[config.mk]
export PLATFORM = asap7
export DESIGN_NAME = sar_comp_search16_flat
export DESIGN_NICKNAME = d
export VERILOG_FILES = /design/src/rtl/sar_comp_search16_if.sv /design/src/rtl/sar_comp_search16.sv /design/src/flat_wrapper.sv
export SDC_FILE = /design/constraint.sdc
export NUM_CORES = 1
export LEC_CHECK = 0
export BUFFER_PORTS_ARGS = -buffer_cell BUFx2_ASAP7_75t_R
export CELL_PAD_IN_SITES_DETAIL_PLACEMENT = 0
export CELL_PAD_IN_SITES_GLOBAL_PLACEMENT = 1
export CORE_ASPECT_RATIO = 0.6
export CORE_MARGIN = 1
export CORE_UTILIZATION = 41
export CORNER = TC
export DETAILED_ROUTE_END_ITERATION = 8
export HOLD_SLACK_MARGIN = 2.0
export PLACE_DENSITY = 0.87
export SLEW_MARGIN = 10
export SYNTH_ARGS = -nofsm -noshare
export SYNTH_HDL_FRONTEND = slang
export SYNTH_SLANG_ARGS = --single-unit
[constraint.sdc]
# times in ps, capacitances in fF
create_clock -name clk -period 310 [get_ports clk]
set_input_delay 15.5 -clock clk [delete_from_list [all_inputs] [get_ports clk]]
set_output_delay 15.5 -clock clk [all_outputs]
set_load 1 [all_outputs]
[src/rtl/sar_comp_search16_if.sv]
// Handshake bundle between the SAR search block, its controller and the comparator.
// The search block drives the probe side; the environment answers through gt_in/gt_valid.
interface sar_comp_search16_if #(
    parameter int W = 16
);
    localparam int IW = $clog2(W);

    logic          start;
    logic          abort;
    logic [W-1:0]  probe;
    logic          probe_valid;
    logic          gt_in;
    logic          gt_valid;
    logic          busy;
    logic          done;
    logic [W-1:0]  value;
    logic [IW-1:0] bit_idx;

    modport master (
        input  start, abort, gt_in, gt_valid,
        output probe, probe_valid, busy, done, value, bit_idx
    );

    modport slave (
        output start, abort, gt_in, gt_valid,
        input  probe, probe_valid, busy, done, value, bit_idx
    );
endinterface

[src/rtl/sar_comp_search16.sv]
// Successive-approximation search that recovers a hidden target from the 1-bit
// results of an external comparator (gt = probe > target), resolving MSB first.
module sar_comp_search16 #(
    parameter int W = 16
) (
    input  logic                  clk,
    input  logic                  rst,
    sar_comp_search16_if.master   bus
);
    localparam int IW = $clog2(W);
    localparam logic [IW-1:0] TOP_IDX = IW'(W - 1);

    typedef enum logic [1:0] {
        ST_IDLE  = 2'd0,
        ST_PROBE = 2'd1,
        ST_DONE  = 2'd2
    } state_t;

    state_t        state_q, state_d;
    logic [W-1:0]  value_q, value_d;
    logic [IW-1:0] bit_idx_q, bit_idx_d;
    logic [W-1:0]  bit_mask_s;

    assign bit_mask_s = {{(W-1){1'b0}}, 1'b1} << bit_idx_q;

    // State and datapath registers
    always_ff @(posedge clk or posedge rst) begin
        if (rst) begin
            state_q   <= ST_IDLE;
            value_q   <= {W{1'b0}};
            bit_idx_q <= TOP_IDX;
        end else begin
            state_q   <= state_d;
            value_q   <= value_d;
            bit_idx_q <= bit_idx_d;
        end
    end

    // Next-state logic; abort overrides both start and a same-cycle response
    always_comb begin
        state_d   = state_q;
        value_d   = value_q;
        bit_idx_d = bit_idx_q;
        case (state_q)
            ST_IDLE, ST_DONE: begin
                if (bus.start) begin
                    state_d   = ST_PROBE;
                    value_d   = {W{1'b0}};
                    bit_idx_d = TOP_IDX;
                end else begin
                    state_d   = state_q;
                end
            end
            ST_PROBE: begin
                if (bus.gt_valid) begin
                    if (!bus.gt_in) begin
                        value_d = value_q | bit_mask_s;
                    end else begin
                        value_d = value_q;
                    end
                    if (bit_idx_q == {IW{1'b0}}) begin
                        state_d = ST_DONE;
                    end else begin
                        bit_idx_d = bit_idx_q - {{(IW-1){1'b0}}, 1'b1};
                    end
                end else begin
                    state_d = ST_PROBE;
                end
            end
            default: begin
                state_d   = ST_IDLE;
                value_d   = {W{1'b0}};
                bit_idx_d = TOP_IDX;
            end
        endcase
        if (bus.abort) begin
            state_d   = ST_IDLE;
            value_d   = {W{1'b0}};
            bit_idx_d = TOP_IDX;
        end else begin
            state_d   = state_d;
        end
    end

    assign bus.probe       = value_q | bit_mask_s;
    assign bus.probe_valid = (state_q == ST_PROBE);
    assign bus.busy        = (state_q == ST_PROBE);
    assign bus.done        = (state_q == ST_DONE);
    assign bus.value       = value_q;
    assign bus.bit_idx     = bit_idx_q;
endmodule

[src/flat_wrapper.sv]
// flat-port wrapper written by rule: the top's interface ports become plain ports
module sar_comp_search16_flat 
#(
    parameter int W = 16
)
  (clk, rst, bus_start, bus_abort, bus_gt_in, bus_gt_valid, bus_probe, bus_probe_valid, bus_busy, bus_done, bus_value, bus_bit_idx);
  sar_comp_search16_if #(.W(W)) bus_i ();
  input  logic clk;
  input  logic rst;
  input wire logic [$bits(bus_i.start)-1:0] bus_start;
  input wire logic [$bits(bus_i.abort)-1:0] bus_abort;
  input wire logic [$bits(bus_i.gt_in)-1:0] bus_gt_in;
  input wire logic [$bits(bus_i.gt_valid)-1:0] bus_gt_valid;
  output wire logic [$bits(bus_i.probe)-1:0] bus_probe;
  output wire logic [$bits(bus_i.probe_valid)-1:0] bus_probe_valid;
  output wire logic [$bits(bus_i.busy)-1:0] bus_busy;
  output wire logic [$bits(bus_i.done)-1:0] bus_done;
  output wire logic [$bits(bus_i.value)-1:0] bus_value;
  output wire logic [$bits(bus_i.bit_idx)-1:0] bus_bit_idx;
  assign bus_i.start = bus_start;
  assign bus_i.abort = bus_abort;
  assign bus_i.gt_in = bus_gt_in;
  assign bus_i.gt_valid = bus_gt_valid;
  assign bus_probe = bus_i.probe;
  assign bus_probe_valid = bus_i.probe_valid;
  assign bus_busy = bus_i.busy;
  assign bus_done = bus_i.done;
  assign bus_value = bus_i.value;
  assign bus_bit_idx = bus_i.bit_idx;
  sar_comp_search16 #(.W(W)) u_core (.clk(clk), .rst(rst), .bus(bus_i));
endmodule
[After elaboration in Yosys (flattened, before gate mapping)]
Index checks and enable logic that the tools add are counted.
Storage, ports and cells
  flip-flop bits (word level): 22
  latch bits: 0
  bits in writable memories: 0
  bits in read-only memories: 0
  input bits: 6
  output and inout bits: 39
  logic and storage cells: 34
  memories: 0
Cells by class
  add/sub/neg operators: 1
  $mul: 0
  divide/modulo/power cells: 0
  magnitude comparators: 0
  equality and inequality tests: 7
  shifts and indexed selects: 1
  muxes and demuxes: 15
  bitwise logic cells: 1
  reductions and logical operators: 6
Operators by type and width (number)
  16-bit 2-to-1 mux: 4
  16-bit case mux with 2 select lines: 1
  4-bit 2-to-1 mux: 4
  16-bit OR: 1
  1-bit by 4-bit << shifter with 16-bit output (first input constant): 1
  3-bit != test (second input constant): 4
  2-bit 2-to-1 mux: 4
  4-bit case mux with 2 select lines: 1
  3-bit AND reduction: 2
  4-bit zero test: 1
  4-bit by 3-bit != test with 1-bit output (second input constant): 1
  2-bit case mux with 2 select lines: 1
  4-bit by 1-bit subtractor with 4-bit output (second input constant): 1
  2-bit by 1-bit == test with 1-bit output (second input constant): 1
  2-bit == test (second input constant): 1
  2-bit zero test: 1
  2-bit AND reduction: 1
  2-bit OR reduction: 1

[Longest topological paths before layout]
Gate-level depths: netlist of run 1.
  depth after elaboration: 6
  depth in mapped cells: 6
  mapped depth without buffers: 4

[Worst setup path before layout of run 1]
Ideal clock, no wire load.
  path type: register to register
  start point: register u_core.bit_idx_q[0], in the netlist u_core.bus.bit_idx[0]
  end point: register u_core.value_q[15], in the netlist u_core.bus.value[15]
  setup time: 28.2 ps
  arrival time: 198.5 ps
  required time: 281.8 ps
  slack: 83.3 ps
  stages on the path, launching flop included: 6
  buffers on the path: 2
  period minus slack after synthesis: 226.7 ps
  cells stage by stage: DFFASRHQNx1 -> BUFx3 -> OR2x2 -> BUFx2 -> OR2x2 -> OAI22x1
Between the ends
  longest elaborated chain between the ends: 6
RTL lines
  start, declared: line sar_comp_search16.sv:21  | logic [IW-1:0] bit_idx_q, bit_idx_d;
  start signal, assigned: line sar_comp_search16.sv:35  | bit_idx_q <= bit_idx_d;
  1-bit by 4-bit << shifter with 16-bit output: line sar_comp_search16.sv:24  | assign bit_mask_s = {{(W-1){1'b0}}, 1'b1} << bit_idx_q;
  16-bit OR: line sar_comp_search16.sv:57  | value_d = value_q | bit_mask_s;
  16-bit 2-to-1 mux: line sar_comp_search16.sv:56  | if (!bus.gt_in) begin
  16-bit 2-to-1 mux: line sar_comp_search16.sv:55  | if (bus.gt_valid) begin
  16-bit case mux with 2 select lines: line sar_comp_search16.sv:44  | case (state_q)
  16-bit 2-to-1 mux: line sar_comp_search16.sv:76  | if (bus.abort) begin
  end signal, assigned: line sar_comp_search16.sv:30  | value_q <= {W{1'b0}};
  end signal, assigned: line sar_comp_search16.sv:34  | value_q <= value_d;
  end, declared: line sar_comp_search16.sv:20  | logic [W-1:0] value_q, value_d;
No other way between the ends. The select of a mux whose other input is x is not followed.
A chain may end at the register's enable or synchronous reset.

[Final worst setup path of run 1]
  start point: register u_core.bit_idx_q[0], in the netlist u_core.bus.bit_idx[0]
  end point: output port bus_probe[10]
Between the ends
  longest elaborated chain between the ends: 2
RTL lines
  1-bit by 4-bit << shifter with 16-bit output: line sar_comp_search16.sv:24
  16-bit OR: line sar_comp_search16.sv:85  | assign bus.probe = value_q | bit_mask_s;
  end, declared: line flat_wrapper.sv:14  | output wire logic [$bits(bus_i.probe)-1:0] bus_probe;
No other way between the ends.

==> impl_metrics.ini, run 1 <==
[final_layout]
post_route_cells_drive_above_1_share_pct = 38.8
total_nets_final = 214
number_of_diodes = 0
flow.area_growth_from_synthesis_pct = 25.1
final_cell_count_no_fill = 244
fillers = 238

[route]
drtAntennaViolNets = 0
routed-wl-m4_um = 49
drc_errors = 0
first_pass_iters = 2
via_count = 1619
initialDrtViolationCount = 25
m3_length_um = 206
viasPerCell = 6.64
routed_wirelength_um = 471
wirelength_m2_um = 199
detail_route.wl_per_cell_um = 1.93

[worst_setup_path]
critical_path.reg2reg.startpoint = u_core.state_q[0]$_DFFE_PP0P_
worst-r2r-cell-count = 4
worst_setup_path_end_kind = output pin
timing.rr.end = u_core.bus.value[4]$_DFFE_PP0P_
r2r_setup_slack_ps = 50
path_max_fanout = 11
worst-setup-path-type = reg -> out
crit_arrival_ps = 280
worst_ep_required_time_ps = 295
critical_path.startpoint_type = flop

[timing]
setup-tns-final_ps = 0
fin_ws_ps = 14.2
min_period_over_period_pct = 95.4
fmax_ghz = 3.38
maxSlewViolCount = 0
fin_worst_hold_slack_ps = 6.34
tightest_slew_ps = 114
clock-skew-final_ps = 4.75
setup-violations-final = 0
max-slew-margin-rel_pct = 64.5
grt_setup_unrepaired = no
final-hold-violation-count = 0
period_minus_slack_ps = 296

[cts]
tritoncts = built
cts_setup_buffers = 0
worst_setup_hold_path_clk_slew_ps = 37
clkLatencyLatePin_ps = 48
htree_num_levels = 1
clockBufferDepth = 2
numClockSinks = 22
cts_buffers = 3
clk_root_buffer_cell = BUFx2

[worst_hold_path]
worst_hold_path.num_cells = 4
min_path_type = in -> reg
hold_path_end = u_core.bus.bit_idx[3]$_DFFE_PP1P_
worstHoldStart = bus_start

[die]
placeableCoreArea_um2 = 46.0
ios = 45
die_height_um = 7.40
placementRows = 19
die-width_um = 11.0
floorplan.initialDensity_pct = 43.4
total_die_area_um2 = 81.5

[place]
post_place_worst_slack_ps = 56.1
io_buffer_count = 44
post-dp-hpwl_um = 369
dp.cells = 236
place.gp.congestion = 0.547

[pwr]
p_leak_nw = 20.1
power_switching_share_pct = 38.4
power_frac_comb_pct = 23.3
clock_power_share_pct = 29.2
cellPowerDensity_nw_per_um2 = 4770
p_switching_w = 0.0000458
fin_total_pwr_w = 0.000119
p_seq_share_pct = 47.5
irDropWorstVdd_uv = 1670
power_report.internal_total_w = 0.0000733

[yosys]
synth.area.top_cells = DFFASRHQNx1, OAI21x1, OAI22x1
post_synth_instance_area_um2 = 20.0
yosys_register_bits = 22
top_reg_cell_synth = DFFASRHQNx1
synth_sequential_area_ratio_pct = 41.8
syn_inst = 140
synth_cell_types = 27
ys.warnings.count = 1
synthDominantAreaCellType = DFFASRHQNx1
synth_largest_type_area_fraction_pct = 41.8
synthTopCellsByCount = DFFASRHQNx1, INVx1, OAI21x1
ys_async_rst_share_pct = 100
postSynthAreaPerCell_um2 = 0.143

[global_routing]
first_global_vias = 1489
grt_start_max_net_pins = 14
grt_remaining_overflow = 0
first_pass_grt_wire_length_um = 740
globalRouteTotalUtil_pct = 7.26

[status]
outcome = complete, no violations

[job]
max_cap_violations = 0
-- registers in the layout, indices dropped and copies added, names as in the netlist --
register	count
u_core.bus.value	16
u_core.bus.bit_idx	4
u_core.state_q	2
-- power by group through the flow --
stage               Combinational (W)  Clock [W]  Sequential (W)
floorplan                   0.0000228          0       0.0000567
global placement            0.0000262          0       0.0000584
detailed placement          0.0000266          0       0.0000585
CTS                         0.0000276  0.0000352       0.0000566
global route                0.0000292  0.0000367       0.0000567
finish                      0.0000277  0.0000348       0.0000566
-- metal layers --
layer	up-vias	part of all wire [%]	global-route usage, %
M7	-	0	0
M6	0	0	0
M5	0	3.6	1.62
M4	22	10	3.24
M3	115	44	12.8
M2	901	42	17.9
M1	581	-	-
-- how the worst max path moves through the flow --
stage                                 startpoint                                to  slack (ps)  cells past startpoint
5_1_grt        u_core.bus.bit_idx[0]$_DFFE_PP1P_                     bus_probe[10]           7                      3
2_1_floorplan  u_core.bus.bit_idx[0]$_DFFE_PP1P_  u_core.bus.value[15]$_DFFE_PP0P_          83                      5
6_report       u_core.bus.bit_idx[0]$_DFFE_PP1P_                     bus_probe[10]          14                      3
3_5_place_dp       u_core.state_q[0]$_DFFE_PP0P_   u_core.bus.value[4]$_DFFE_PP0P_          56                      4
4_1_cts        u_core.bus.bit_idx[0]$_DFFE_PP1P_                     bus_probe[10]          19                      3
3_3_place_gp   u_core.bus.bit_idx[3]$_DFFE_PP1P_   u_core.bus.value[8]$_DFFE_PP0P_          59                      4
-- worst max-delay path, cell delays in order (launching register included) --
cell and delay, ps:
DFFASRHQNx1 106, NAND2x1 76, OAI21x1 19, BUFx2 24
-- per-stage QoR --
| step | utilization [%] | cell area (µm²) |
|---|---|---|
| floorplan | - | 20.9 |
| global placement | 53.0 | 24.4 |
| detailed placement | 53.0 | 24.4 |
| CTS | 54.3 | 25.0 |
| global route | 54.3 | 25.0 |
| finish | 54.3 | 25.0 |
-- area by class of cell --
cell class | count | area, µm² | share of cell area [%]
clock buffers | 3 | 0.219 | 0.876
tie cells | 22 | 0.962 | 3.86
well taps | 38 | 1.11 | 4.44
repair buffers | 52 | 3.83 | 15.4
flip-flops and latches | 22 | 8.34 | 33.4
multi-input cells | 81 | 9.27 | 37.1
inverters | 26 | 1.22 | 4.91
-- cells in the final DEF, fill, tap and decap left out --
cell type,n
OR4x2,1
INVx3,2
OA21x2,2
NAND2x1,6
OR3x2,1
INVx1,22
BUFx3,3
OAI22x1,15
OAI21x1,20
BUFx2,52
TIEHIx1,22
AO21x1,3
INVx2,2
NAND2x2,2
OR3x1,3
AND4x1,2
NAND3x1,2
NOR2x1,1
AND5x1,3
OR4x1,3
OR2x2,9
AO211x2,1
AOI21x1,2
AND2x2,4
OA211x2,1
DFFASRHQNx1,22
-- kinds of logic (layout without fill, tap and decap cells) --
logic type / Yosys count / count (layout) / share of synthesized area, %
AOI/OAI and AO/OA: 44 / 44 / 27.9
and+or+nand+nor: 37 / 37 / 18.6
DFF: 22 / 22 / 41.8
buffers and inverters: 36 / 81 / 11.5
other: 1 / 22 / 0.219
-- repair_timing --
item | in CTS | in global routing
hold endpoints to repair | 16 | 0
hold buffers | 5 | 0
gates resized for setup | 0 | 0
(Power assumes the default switching activity.)
==> run 2: changes to the inputs <==
CELL_PAD_IN_SITES_DETAIL_PLACEMENT = 2   (was 0)
CELL_PAD_IN_SITES_GLOBAL_PLACEMENT = 2   (was 1)
CORE_UTILIZATION = 34   (was 41)
==> run 2 against run 1 <==
Compared with the run above:
- critical path depth did not move
- clock power barely moved
- core utilization fell by 9.6 points
- setup slack improved by 5.6 ps
- register-to-register slack got worse by 4 ps
- power fell by 0.59%
- combinational power fell by 1%
- clock skew fell by 0.36 ps
- via count fell by 1.7%
- clock-buffer cell count did not move
- hold slack got worse by 1.6 ps
==> impl_metrics.ini, run 2 (same netlist as run 1, synthesis figures left out) <==
[status]
outcome = complete, no violations

[cts]
number_of_resized_instances_in_the_post_cts_repair_step = 0
cts_setup_buffers = 0
htree_num_levels = 1
cts_buffers = 3
clkLatencyLatePin_ps = 48
clockBufferDepth = 2
numClockSinks = 22
worst_setup_hold_path_clk_slew_ps = 35
clk_root_buffer_cell = BUFx2
tritoncts = built

[worst_setup_path]
worst_ep_required_time_ps = 295
crit_arrival_ps = 275
critical_path.startpoint_type = flop
worst-r2r-cell-count = 4
worst_setup_path_end_kind = output pin
max_stage_delay_ps = 106
critical-path-slowest-cell = DFFASRHQNx1
worst-setup-path-type = reg -> out
path_max_fanout = 11
path_cells = NAND2x1, OAI21x1, BUFx2

[die]
placementRows = 21
die_height_um = 7.94
die-width_um = 11.9
ios = 45
total_die_area_um2 = 94.4
placeableCoreArea_um2 = 55.7
floorplan.initialDensity_pct = 35.8

[timing]
maxSlewViolCount = 0
fmax_ghz = 3.45
max-slew-margin-rel_pct = 66.8
setup-violations-final = 0
period_minus_slack_ps = 290
min_period_over_period_pct = 93.6
tightest_slew_ps = 106
grt_setup_unrepaired = no
final-hold-violation-count = 0
clock-skew-final_ps = 4.39
setup-tns-final_ps = 0

[final_layout]
total_nets_final = 212
commonest_non_fill_non_tap_cell_in_the_layout = BUFx2
number_of_flip_flops_in_the_largest_register = 16
number_of_diodes = 0
post_route_cells_drive_above_1_share_pct = 38.2
flow.area_growth_from_synthesis_pct = 24.8
fillers = 382
design_area_um2 = 24.9
mostFrequentLayoutCells = BUFx2, INVx1, DFFASRHQNx1, TIEHIx1, OAI21x1

[global_routing]
globalRouteTotalUtil_pct = 7.31
first_global_vias = 1601
grt_remaining_overflow = 0
first_pass_grt_wire_length_um = 848
grt_start_max_net_pins = 13

[route]
first_pass_iters = 3
via_count = 1592
viasPerCell = 6.47
initialDrtViolationCount = 33
drtAntennaViolNets = 0
routed_wirelength_um = 526
detail_route.wl_per_cell_um = 2.14
drc_errors = 0

[place]
io_buffer_count = 44
place.gp.congestion = 0.523
post_dp_cell_area_um2 = 24.4
post-dp-hpwl_um = 420

[pwr]
cellPowerDensity_nw_per_um2 = 4750
irDropWorstVdd_uv = 1680
p_leak_nw = 19.9

[job]
max_cap_violations = 0

[worst_hold_path]
worst_hold_path.num_cells = 3
min_path_type = in -> reg
[run 2: cell types whose count changed in the layout (fill, tap and decap cells not counted)]
cell and change:
BUFx2 -1, BUFx3 -1
[run 2: path summary, 6_finish.rpt]
check / slack [ps] / from / to
max: 20 / u_core.bus.bit_idx[0]$_DFFE_PP1P_ / bus_probe[2]
min: 5 / bus_gt_valid / u_core.bus.bit_idx[0]$_DFFE_PP1P_
max reg2reg: 46 / u_core.state_q[0]$_DFFE_PP0P_ / u_core.state_q[1]$_DFFE_PP0P_
min reg2reg: 61 / u_core.bus.value[0]$_DFFE_PP0P_ / u_core.bus.value[0]$_DFFE_PP0P_
max in group asynchronous: 215 / rst / u_core.bus.value[3]$_DFFE_PP0P_
min in group asynchronous: 16 / rst / u_core.bus.value[11]$_DFFE_PP0P_
[run 2: repair_timing]
action,in CTS,in global routing
hold buffers,4,0
endpoints found under the hold margin,13,0
endpoints found under the setup margin,0,0
[run 2: stage by stage]
step	instances	total power (W)	hold WS [ps]	worst slack [ps]	util (%)
after floorplan	161	0.0000795	21.7	83.3	-
after detailed placement	239	0.0000851	41.8	52.8	43.8
final	246	0.000118	4.72	19.8	44.7
after global placement	239	0.0000845	41.4	55.3	43.8
after CTS	246	0.000119	2.67	17.7	44.7
after global routing	246	0.000123	2.98	6.29	44.7
[run 2: area by class of cell]
cell class	instances	area, µm²	area share [%]
Inverter	26	1.22	4.92
Clock buffer	3	0.219	0.878
Tap cell	42	1.22	4.92
Timing Repair Buffer	50	3.67	14.7
Multi-Input combinational cell	81	9.27	37.2
Tie cell	22	0.962	3.86
Sequential cell	22	8.34	33.5
[run 2: critical path: cells and delay by family (launching register included)]
| family | cells | cell delay, ps |
|---|---|---|
| simple gates | 1 | 74 |
| buf+inv | 1 | 24 |
| compound gates | 1 | 19 |
| flops | 1 | 106 |
[run 2: power by group]
group	switching (W)	total (W)	internal, W	leakage [nW]
registers	0.00000327	0.0000566	0.0000533	3.41
logic	0.0000179	0.0000273	0.00000934	16.3
clock network	0.0000244	0.0000345	0.0000102	0.205
total	0.0000455	0.000118	0.0000728	19.9
[run 2: metal layers]
layer,vias to the layer above,GRT usage (%),wire length (µm),part of all wire [%]
M4,34,2.52,52,9.9
M7,-,0,0,0
M5,0,1.75,23,4.4
M2,877,17.1,215,41
M1,577,-,-,-
M6,0,0,0,0
M3,104,14.3,235,45
==> run 3: changes to the inputs <==
ABC_CLOCK_PERIOD_IN_PS = 310   (was default)
PLACE_DENSITY = 0.86   (was 0.87)
==> run 3 against run 2 <==
Compared with the run above:
- combinational power is 3% lower
- sequential share of layout area is essentially flat
- power up 9.6%
- critical endpoint is now bus_probe[10]
- largest cell class unchanged
- highest routed layer unchanged
==> impl_metrics.ini, run 3 (same netlist as run 1, synthesis figures left out) <==
[place]
place.gp.congestion = 0.518
post_place_worst_slack_ps = 51.1
io_buffer_count = 44
post-dp-hpwl_um = 409
post_dp_cell_area_um2 = 24.3

[cts]
number_of_resized_instances_in_the_post_cts_repair_step = 0
clockBufferDepth = 2
numClockSinks = 22
clkLatencyLatePin_ps = 48
clk_root_buffer_cell = BUFx2
htree_num_levels = 1
cts_buffers = 3
tritoncts = built
worst_setup_hold_path_clk_slew_ps = 37

[worst_setup_path]
critical_path.startpoint_type = flop
cp-startpoint = u_core.bus.bit_idx[0]$_DFFE_PP1P_
r2r_setup_slack_ps = 45
worst_setup_path_end_kind = output pin
path_max_fanout = 11
worst-r2r-cell-count = 4
crit_arrival_ps = 276
timing.rr.end = u_core.bus.value[9]$_DFFE_PP0P_
critical_path.reg2reg.startpoint = u_core.state_q[0]$_DFFE_PP0P_
worst-setup-path-type = reg -> out
worst_ep_required_time_ps = 295

[final_layout]
number_of_flip_flops_in_the_largest_register = 16
mostFrequentLayoutCells = BUFx2, INVx1, DFFASRHQNx1, TIEHIx1, OAI21x1
total_nets_final = 210
number_of_diodes = 0
multi_input_comb_area_um2 = 9.27
seq_area_um2 = 8.34
post_route_cells_drive_above_1_share_pct = 37.9
fillers = 365
commonest_non_fill_non_tap_cell_in_the_layout = BUFx2
flow.area_growth_from_synthesis_pct = 24.9
share_of_the_core_filled_with_cells_pct = 44.7
design_area_um2 = 24.9

[route]
detail_route.wl_per_cell_um = 2.11
routed-wl-m4_um = 49
m3_length_um = 236
via_count = 1585
drc_errors = 0
initialDrtViolationCount = 28
viasPerCell = 6.47
wirelength_m2_um = 211
routed_wirelength_um = 517
top_signal_layer_used = M5
drtAntennaViolNets = 0
first_pass_iters = 4

[timing]
max-slew-margin-rel_pct = 34.0
setup-tns-final_ps = 0
setup-violations-final = 0
grt_setup_unrepaired = no
final-hold-violation-count = 0
tightest_slew_ps = 211
fin_ws_ps = 18.6
fmax_ghz = 3.43
period_minus_slack_ps = 291
min_period_over_period_pct = 94.0
maxSlewViolCount = 0
clock-skew-final_ps = 4.25

[global_routing]
first_global_vias = 1529
grt_remaining_overflow = 0
first_pass_grt_wire_length_um = 796
globalRouteTotalUtil_pct = 6.90
grt_start_max_net_pins = 23

[worst_hold_path]
hold_path_end = u_core.bus.bit_idx[3]$_DFFE_PP1P_
worst_hold_path.num_cells = 4
min_path_type = in -> reg
worstHoldStart = bus_start

[pwr]
irDropWorstVdd_uv = 2270
p_leak_nw = 20.0
cellPowerDensity_nw_per_um2 = 5210
fin_total_pwr_w = 0.000130

[job]
max_cap_violations = 0

[die]
floorplan.initialDensity_pct = 35.8
placementRows = 21
placeableCoreArea_um2 = 55.7
die_height_um = 7.94
ios = 45
die-width_um = 11.9
total_die_area_um2 = 94.4

[status]
outcome = complete, no violations
[run 3: cell count changes in the layout (fill, tap and decap cells not counted), sizes merged]
cell and change:
BUF -1
[run 3: how the worst max path moves through the flow]
stage | endpoint | slack (ps) | cells past startpoint
final | bus_probe[10] | 19 | 3
after CTS | bus_probe[10] | 19 | 3
after global placement | u_core.state_q[0]$_DFFE_PP0P_ | 54 | 4
after global routing | bus_probe[0] | 8 | 4
after detailed placement | u_core.state_q[0]$_DFFE_PP0P_ | 51 | 4
after floorplan | u_core.bus.value[15]$_DFFE_PP0P_ | 83 | 5
[run 3: report_power, final]
part / switching [W] / internal [W] / leakage [nW] / total, W
combinational: 0.0000177 / 0.00000894 / 16.1 / 0.0000266
clock: 0.0000258 / 0.0000208 / 0.443 / 0.0000466
sequential: 0.00000328 / 0.0000533 / 3.41 / 0.0000566
total: 0.0000467 / 0.0000830 / 20.0 / 0.000130
[run 3: routing by layer]
layer | vias to the layer above | track usage [%]
M5 | 0 | 1.51
M4 | 24 | 2.78
M7 | - | 0
M3 | 105 | 13.6
M1 | 574 | -
M6 | 0 | 0
M2 | 882 | 15.8
[run 3: final cells by class]
class,instances,share of cell area (%)
Clock buffer,4,1.58
Inverter,26,4.91
Multi-Input combinational cell,81,37.2
Sequential cell,22,33.5
Tap cell,42,4.91
Tie cell,22,3.86
Timing Repair Buffer,48,14.1
[run 3: timing repair]
item,4_1_cts,5_1_grt
setup buffers,0,0
hold buffers,2,1
endpoints found under the hold margin,5,1
[run 3: through the flow]
step | instances | hold WS [ps]
after global placement | 238 | 48.4
after CTS | 244 | 2.31
after floorplan | 161 | 21.7
after global routing | 245 | 3.14
final | 245 | 5.85
after detailed placement | 238 | 50.4
[run 3: critical path, stage by stage, from the launching register on]
cell and delay [ps]:
DFFASRHQNx1 107, NAND2x1 73, OAI21x1 20, BUFx2 25
